[src/rtl/fpnew_noncomp_resp.sv]
//------------------------------------------------------------------------------
// fpnew_noncomp_resp
//
// Response buffer for the non-computational FP unit. Each incoming result is
// formatted to the core writeback width as it enters a 2-entry FIFO:
// classifications are zero-extended and carry no flags, while other results
// are widened by replicating extension_bit_i above the FP value. The head entry
// is presented to the core with a valid/ready handshake. Popped status flags
// accumulate into a sticky fflags register that a flush does not disturb.
//
// Ports
//   clk_i, rst_ni      clock, asynchronous active-low reset
//   in_valid_i/o_ready unit-side handshake (in_ready_o depends on state only)
//   result_i, status_i raw FP result and {NV,DZ,OF,UF,NX} flags
//   extension_bit_i    fill value for bits XLEN-1:WIDTH
//   class_mask_i       classification mask, used when is_class_i=1
//   tag_i              operation tag carried alongside the result
//   flush_i            drop buffered and incoming results
//   out_valid_o/i_ready core-side handshake
//   result_o, status_o, tag_o  head entry of the FIFO
//   fflags_o, fflags_clr_i     sticky flags and their clear
//   busy_o             at least one response is buffered
//------------------------------------------------------------------------------
module fpnew_noncomp_resp #(
   parameter int unsigned WIDTH     = 32,
   parameter int unsigned XLEN      = 64,
   parameter int unsigned TAG_WIDTH = 4
) (
   input  logic                 clk_i,
   input  logic                 rst_ni,
   input  logic                 in_valid_i,
   output logic                 in_ready_o,
   input  logic [WIDTH-1:0]     result_i,
   input  logic [4:0]           status_i,
   input  logic                 extension_bit_i,
   input  logic [9:0]           class_mask_i,
   input  logic                 is_class_i,
   input  logic [TAG_WIDTH-1:0] tag_i,
   input  logic                 flush_i,
   output logic                 out_valid_o,
   input  logic                 out_ready_i,
   output logic [XLEN-1:0]      result_o,
   output logic [4:0]           status_o,
   output logic [TAG_WIDTH-1:0] tag_o,
   output logic [4:0]           fflags_o,
   input  logic                 fflags_clr_i,
   output logic                 busy_o
);

   // Widen a unit result to the writeback width.
   function automatic logic [XLEN-1:0] fmt_result(
      input logic             is_class,
      input logic [9:0]       mask,
      input logic [WIDTH-1:0] res,
      input logic             ext
   );
      logic [XLEN-1:0] v;
      if (is_class) begin
         v       = '0;
         v[9:0]  = mask;
      end else begin
         v              = {XLEN{ext}};
         v[WIDTH-1:0]   = res;
      end
      return v;
   endfunction

   logic [1:0]           r_count;
   logic                 r_rd_ptr;
   logic                 r_wr_ptr;
   logic [XLEN-1:0]      r_data   [2];
   logic [4:0]           r_status [2];
   logic [TAG_WIDTH-1:0] r_tag    [2];
   logic [4:0]           r_fflags;

   logic                 w_push;
   logic                 w_pop;
   logic [1:0]           w_count_next;
   logic [XLEN-1:0]      w_fmt_result;
   logic [4:0]           w_fmt_status;
   logic [4:0]           w_fflags_next;

   assign in_ready_o  = (r_count != 2'd2);
   assign out_valid_o = (r_count != 2'd0);
   assign busy_o      = (r_count != 2'd0);
   assign result_o    = r_data[r_rd_ptr];
   assign status_o    = r_status[r_rd_ptr];
   assign tag_o       = r_tag[r_rd_ptr];
   assign fflags_o    = r_fflags;

   // Flush suppresses both handshakes in the cycle it is asserted.
   assign w_push = in_valid_i & in_ready_o & ~flush_i;
   assign w_pop  = out_valid_o & out_ready_i & ~flush_i;

   // Format the incoming result; classifications never raise flags.
   always_comb begin
      w_fmt_result = fmt_result(is_class_i, class_mask_i, result_i, extension_bit_i);
      if (is_class_i) begin
         w_fmt_status = 5'd0;
      end else begin
         w_fmt_status = status_i;
      end
   end

   // Occupancy update; simultaneous push and pop leaves the count unchanged.
   always_comb begin
      w_count_next = r_count;
      if (flush_i) begin
         w_count_next = 2'd0;
      end else if (w_push && !w_pop) begin
         w_count_next = r_count + 2'd1;
      end else if (w_pop && !w_push) begin
         w_count_next = r_count - 2'd1;
      end else begin
         w_count_next = r_count;
      end
   end

   // Sticky flags: clear first, then OR in the flags of the popped entry so a
   // same-cycle clear and pop keeps exactly the popped flags.
   always_comb begin
      w_fflags_next = fflags_clr_i ? 5'd0 : r_fflags;
      if (w_pop) begin
         w_fflags_next = w_fflags_next | status_o;
      end else begin
         w_fflags_next = w_fflags_next;
      end
   end

   // Occupancy count and read/write pointers.
   always_ff @(posedge clk_i or negedge rst_ni) begin
      if (!rst_ni) begin
         r_count  <= 2'd0;
         r_rd_ptr <= 1'b0;
         r_wr_ptr <= 1'b0;
      end else if (flush_i) begin
         r_count  <= 2'd0;
         r_rd_ptr <= 1'b0;
         r_wr_ptr <= 1'b0;
      end else begin
         r_count <= w_count_next;
         if (w_pop) begin
            r_rd_ptr <= ~r_rd_ptr;
         end
         if (w_push) begin
            r_wr_ptr <= ~r_wr_ptr;
         end
      end
   end

   // FIFO storage; written only on an accepted push so idle payload is ignored.
   always_ff @(posedge clk_i or negedge rst_ni) begin
      if (!rst_ni) begin
         for (int i = 0; i < 2; i++) begin
            r_data[i]   <= '0;
            r_status[i] <= 5'd0;
            r_tag[i]    <= '0;
         end
      end else if (w_push) begin
         r_data[r_wr_ptr]   <= w_fmt_result;
         r_status[r_wr_ptr] <= w_fmt_status;
         r_tag[r_wr_ptr]    <= tag_i;
      end
   end

   // Sticky flag register; flush deliberately has no effect here.
   always_ff @(posedge clk_i or negedge rst_ni) begin
      if (!rst_ni) begin
         r_fflags <= 5'd0;
      end else begin
         r_fflags <= w_fflags_next;
      end
   end

endmodule

[config.mk]
export PLATFORM = ihp-sg13g2
export DESIGN_NAME = fpnew_noncomp_resp
export DESIGN_NICKNAME = d
export VERILOG_FILES = /design/src/rtl/fpnew_noncomp_resp.sv
export SDC_FILE = /design/constraint.sdc
export NUM_CORES = 1
export LEC_CHECK = 0
export ABC_AREA = 1
export BUFFER_PORTS_ARGS = -buffer_cell sg13g2_buf_4
export CAP_MARGIN = 5
export CORE_ASPECT_RATIO = 1.5
export CORE_UTILIZATION = 55
export CTS_BUF_LIST = sg13g2_buf_4
export CTS_CLUSTER_SIZE = 5
export DETAILED_ROUTE_END_ITERATION = 8
export PLACE_DENSITY = 0.89
export SKIP_LAST_GASP = 1
export SLEW_MARGIN = 20
export SYNTH_ARGS = -nofsm -noshare
export SYNTH_HDL_FRONTEND = slang
export SYNTH_SLANG_ARGS = --single-unit
export TNS_END_PERCENT = 20
[constraint.sdc]
create_clock -name clk_i -period 1.85 [get_ports clk_i]
set_input_delay 0.185 -clock clk_i [delete_from_list [all_inputs] [get_ports clk_i]]
set_output_delay 0.185 -clock clk_i [all_outputs]
set_load 0.02 [all_outputs]
==> results of run 1 <==
-- path summary, 6_finish.rpt --
kind / endpoint / cells past startpoint
setup / recovery: result_o[53] / 5
hold / removal: r_rd_ptr / 2
setup reg to reg: r_data[21] / 9
hold reg to reg: fflags_o[3] / 2
max in group asynchronous: r_data[71] / 4
min in group asynchronous: r_data[17] / 1
-- registers in the layout, summed over array words and instances (netlist names) --
signal / count
r_data: 66
r_rd_ptr: 1
fflags_o: 5
r_count: 2
r_tag: 8
r_wr_ptr: 1
r_status: 10
-- cell families (layout without fill, tap and decap cells) --
family                 Yosys count  in the layout  synth area share [%]
XOR/XNOR                         1              1                 0.169
multiplexers                    24             24                  5.23
AND/OR/NAND/NOR                141            141                  13.6
buffers and inverters          149            311                  15.1
AO/OA/AOI/OAI                  120            120                  12.7
flip-flops                      93             93                  53.1
-- power by group through the flow --
stage          clock, uW  sequential (uW)  combinational, uW
6_report             759             4040               2740
5_1_grt              841             4100               2970
4_1_cts              772             4050               2770
3_5_place_dp           0             4080               2750
3_3_place_gp           0             4050               2660
2_1_floorplan          0             4010               1640
-- per-stage QoR --
step           area, sq um  hold WS [ns]  power, uW  cells
4_1_cts              10500        0.0482       7590    690
3_3_place_gp         10300         0.282       6720    670
5_1_grt              10500        0.0268       7910    690
6_report             10500        0.0720       7540    690
3_5_place_dp         10300         0.288       6840    670
2_1_floorplan         8580         0.244       5650    528
-- cells in the mapped netlist (2+ instances only) --
library cell | n | area, sq um
o21ai_1 | 109 | 989
mux2_1 | 17 | 308
nand2_2 | 3 | 32.7
a21oi_1 | 10 | 90.7
nand4_1 | 3 | 32.7
buf_1 | 38 | 276
nand2_1 | 61 | 443
inv_1 | 81 | 441
nor2_1 | 12 | 87.1
buf_16 | 2 | 90.7
dfrbpq_1 | 93 | 4560
buf_8 | 16 | 377
nor2b_1 | 2 | 18.1
nand3_1 | 57 | 517
buf_2 | 10 | 90.7
mux2_2 | 7 | 140
-- critical path: cells and delay by family, from the launching register on --
family                 cells  cell delay [ns]
flip-flops                 1             0.21
AO/OA/AOI/OAI              1             0.34
buffers and inverters      4             0.65
-- metal layers --
layer | GRT usage [%] | share of wire, % | vias up
Metal1 | - | - | 2077
Metal2 | 28.2 | 62 | 1831
Metal3 | 11.2 | 34 | 105
Metal4 | 0.430 | 3.4 | 0
Metal5 | 0 | 0 | -
-- timing repair --
| action | 4_1_cts | 5_1_grt |
|---|---|---|
| endpoints found under the hold margin | 0 | 0 |
| resized for setup | 0 | 2 |
| setup endpoints to repair | 0 | 3 |
-- final cells by class --
type | instances | area (sq um) | share of cell area (%)
multi-input cells | 286 | 2720 | 25.8
clock buffers | 17 | 247 | 2.34
inverters | 82 | 448 | 4.25
repair buffers | 209 | 2550 | 24.2
clock inverters | 3 | 16.3 | 0.155
flip-flops and latches | 93 | 4560 | 43.2
==> results.md, run 1 <==
- Most frequent cells in the layout: buf_4, o21ai_1, dfrbpq_1, inv_1, buf_1
- First-pass GRT wire length: 27.3 mm
- Vias per inst: 5.82
- # rows: 40
- Layout area overhead: 22.9%
- CP max stage cell: o21ai_1
- Seq/Total Area, Yosys: 53.1%
- Total GRT Usage: 9.37%
- Routability cong.: 0.503
- Final core utilization: 68.8%
- #FFs+latches synth: 93
- WP data required: 1.66 ns
- CP startpoint: r_rd_ptr
- Clk slew on worst S/H paths: 0.05 ns
- Initial antenna violation count: 0
- Pwr Density: 715 mW/mm^2
- Hpwl dp: 14.5 mm
- P_sw: 2110 uW
- Die Wd: 137 um
- Failing checks: fanout limit
- Synth Flop Type: dfrbpq_1
- I/O Pins: 140
- Die Span Y: 188 um
- Share of cells above drive strength 1: 25.2%
- CTS tree: done
- Antenna Nets Post-Route: 0
- Max-fanout violation count: 1
- Total number of vias: 4013
- Worst slew pin tran: 0.390 ns
- Slew Limit Fails: 0
- Synth Cell Area: 0.00858 sq mm
- Largest stage delay, worst path: 0.34 ns
- CTS Hold Bufs: 0
- Total internal power: 5430 uW
- Nets: 748
- WL Metal3: 5.94 mm
- WL Metal4: 594 um
- Vias in the first global route: 3953
- Ys Warns: 1
- Reg2reg start: r_count[0]
- Leak Pwr: 0.376 uW
- Max transition margin: 84.5%
- CTS Buf Count: 17
- Crit start category: flip-flop
- TritonRoute pass-1 iters: 5
- Effective utilization at floorplan: 56.0%
- Final WS setup: 0.179 ns
- GRT overflow: 0
- CTS Buffer Depth: 2
- Switch share: 28.0%
- Critical path fanouts, max: 8
- FF-to-FF setup slack: 0.44 ns
- Antenna cells: 0
- Final Hold Viols: 0
- Hold WC Path Type: input pin to flip-flop
- # DRC: 0
- Crit Path Class: flip-flop to output port
- Commonest non-fill, non-tap cell in the layout: buf_4
- Final WL: 17.3 mm
- Max IR drop VDD: 8.09 mV
- Max-cap violations: 0
- Seq pwr share: 53.6%
- WL/cell: 25.1 um
- CP Cell Sequence: o21ai_1 > buf_8 > buf_2 > buf_1 > buf_4
- Metal2 wire length: 10.8 mm
- Final setup fails: 0
- HP Start: flush_i
- Postcts setup bufs: 0
- Dpl ws: 0.411 ns
- Root buf cell: buf_4
- Largest net degree at the start of global routing: 17
- Outcome: finished with violations
- Iter 0 DRT Violations: 253
- CTS sink count: 93
- Fmax: 0.599 GHz
- Syn_nets: 587
- Avg Synthesized Cell Area: 16.2 sq um
- Combinational power share: 36.3%
- Setup TNS: 0 ns
- RSZ-0062 raised after global routing: no
- Clock power share: 10.1%
- Core area: 0.0153 sq mm
- Synth cell types: 23
- Die ar.: 0.0257 sq mm
- Setup crit end kind: output port
- Crit path arrival time: 1.49 ns
- # Taps: 0
- H-tree depth: 4
- # port buffers: 139
- Filler cells: 732
- Clk_skew: 0.00724 ns
- Period utilization: 90.3%
- Syn Inst Count: 528
- Min Clock Period, post-route: 1.67 ns
- Worst-Skew Late Latency: 0.29 ns
Power figures use the tool's default switching activity.
==> inputs of run 2 (changes only) <==
--- a/config.mk
+++ b/config.mk
@@ -9,11 +9,12 @@
 export BUFFER_PORTS_ARGS = -buffer_cell sg13g2_buf_4
 export CAP_MARGIN = 5
 export CORE_ASPECT_RATIO = 1.5
-export CORE_UTILIZATION = 55
+export CORE_UTILIZATION = 49
 export CTS_BUF_LIST = sg13g2_buf_4
 export CTS_CLUSTER_SIZE = 5
 export DETAILED_ROUTE_END_ITERATION = 8
-export PLACE_DENSITY = 0.89
+export PLACE_DENSITY = 0.84
+export REMOVE_ABC_BUFFERS = 1
 export SKIP_LAST_GASP = 1
 export SLEW_MARGIN = 20
 export SYNTH_ARGS = -nofsm -noshare
==> constraint.sdc (replaced) <==
create_clock -name clk_i -period 1.48 [get_ports clk_i]
set_input_delay 0.148 -clock clk_i [delete_from_list [all_inputs] [get_ports clk_i]]
set_output_delay 0.148 -clock clk_i [all_outputs]
set_load 0.02 [all_outputs]
==> results.md, run 2 (synthesized netlist as in run 1, its figures left out) <==
- CTS Buffer Depth: 2
- Commonest non-fill, non-tap cell in the layout: buf_4
- Most used cell, CP: buf_1
- DP Cell Count: 677
- WL/cell: 24.3 um
- Die Span Y: 197 um
- Largest stage delay, worst path: 0.18 ns
- Most frequent cells in the layout: buf_4, o21ai_1, dfrbpq_1, inv_1, nand2_1
- Hpwl dp: 13.9 mm
- Critical path fanouts, max: 8
- I/O Pins: 140
- Clk slew on worst S/H paths: 0.05 ns
- Slew Limit Fails: 0
- Clk_skew: 0.00448 ns
- CP max stage cell: dfrbpq_1
- Share of cells above drive strength 1: 26.5%
- Outcome: finished with violations
- Hold slack: 0.0279 ns
- GRT overflow: 0
- Final setup fails: 0
- Leak Pwr: 0.471 uW
- Layout area overhead: 25.6%
- Die ar.: 0.0282 sq mm
- Max reg flops: 66
- Die Wd: 143 um
- Antenna Nets Post-Route: 0
- # rows: 42
- Initial antenna violation count: 0
- Effective utilization at floorplan: 50.2%
- Fmax: 0.721 GHz
- CP delay by family, top: buffers and inverters
- CP Cell Sequence: inv_1 > o21ai_1 > buf_2 > buf_1 > buf_1 > buf_4
- # DRC: 0
- Worst-Skew Late Latency: 0.29 ns
- Non-Filler Instances: 705
- Largest net degree at the start of global routing: 17
- Total GRT Usage: 8.37%
- CTS sink count: 93
- RSZ-0062 raised after global routing: yes
- Vias per inst: 5.60
- WP data required: 1.33 ns
- Setup TNS: 0 ns
- H-tree depth: 4
- TritonRoute pass-1 iters: 4
- Period utilization: 93.7%
- Buf+Inv Stages, Crit Path: 5
- Vias in the first global route: 4053
- Max-cap violations: 0
- Antenna cells: 0
- Largest Register: r_data
- Final Hold Viols: 0
- Failing checks: fanout limit
- Max IR drop VDD: 15.8 mV
- Core area: 0.0171 sq mm
- Worst slew pin tran: 0.250 ns
- CTS Buf Count: 17
- Crit Path Class: flip-flop to output port
- Max-fanout violation count: 1
- Final WL: 17.2 mm
- # Taps: 0
- # port buffers: 139
- Postcts setup bufs: 0
- Routability cong.: 0.545
- Max transition margin: 90.0%
- Iter 0 DRT Violations: 239
- Largest regs: r_data (66), r_status (10), r_tag (8)
- Crit path arrival time: 1.24 ns
- Total number of vias: 3946
- Root buf cell: buf_4
- Nets: 763
- Hold WC Path Type: input pin to flip-flop
- Min Clock Period, post-route: 1.39 ns
- Crit start category: flip-flop
- CTS tree: done
- Setup crit end kind: output port
- Pwr Density: 876 mW/mm^2
- First-pass GRT wire length: 26.7 mm
run 2: changes by cell type in the layout (fill, tap and decap cells not counted):
cell	before	now
dlygate4sd3_1	0	8
buf_1	65	59
buf_8	1	3
buf_2	4	15
run 2: what timing repair did:
item	4_1_cts	5_1_grt
hold buffers	0	8
hold endpoints to repair	0	10
gates resized for setup	2	9
setup endpoints to repair	16	35
run 2: path summary, 6_finish.rpt:
check	start	endpoint	slack, ns	cells past startpoint
max	r_data[126]	result_o[53]	0.09	6
min	extension_bit_i	r_data[62]	0.03	3
max reg2reg	r_count[0]	r_data[84]	0.23	8
min reg2reg	r_data[22]	r_data[22]	0.30	2
max in group asynchronous	rst_ni	fflags_o[1]	0.90	3
min in group asynchronous	rst_ni	r_data[0]	0.04	1
run 2: layout make-up:
type | instances | area, sq um
multi-input cells | 286 | 2720
clock inverters | 3 | 16.3
inverters | 82 | 448
repair buffers | 224 | 2780
fillers | 871 | 6300
flip-flops and latches | 93 | 4560
clock buffers | 17 | 247
run 2: power breakdown:
part / total [uW] / switching [uW] / internal (uW)
combinational: 3440 / 1820 / 1630
sequential: 5050 / 283 / 4760
clock: 955 / 529 / 425
total: 9440 / 2630 / 6810
run 2: per-stage QoR:
| step | total power, uW | setup WS [ns] | utilization [%] | cell area (sq um) |
|---|---|---|---|---|
| after floorplan | 6580 | -4.13 | - | 7730 |
| after global placement | 8380 | 0.304 | 60.7 | 10400 |
| after detailed placement | 8510 | 0.246 | 60.7 | 10400 |
| after CTS | 9480 | -0.0149 | 62.3 | 10600 |
| after global routing | 9900 | -0.0453 | 63.1 | 10800 |
| final | 9440 | 0.0932 | 63.1 | 10800 |
run 2: per-layer routing:
metal | track usage, % | wire, um | up-vias
Metal1 | - | - | 2107
Metal4 | 0.238 | 385 | 0
Metal2 | 22.8 | 10200 | 1761
Metal5 | 0 | 0 | -
Metal3 | 11.5 | 6600 | 78
run 2: worst register-to-register path, stage delays in order, from the launching register on:
cell and delay [ns]:
dfrbpq_1 0.24, inv_2 0.07, nand2_2 0.04, nand2_2 0.08, nor3_2 0.12, buf_1 0.18
buf_1 0.21, nand3_1 0.11, o21ai_1 0.06
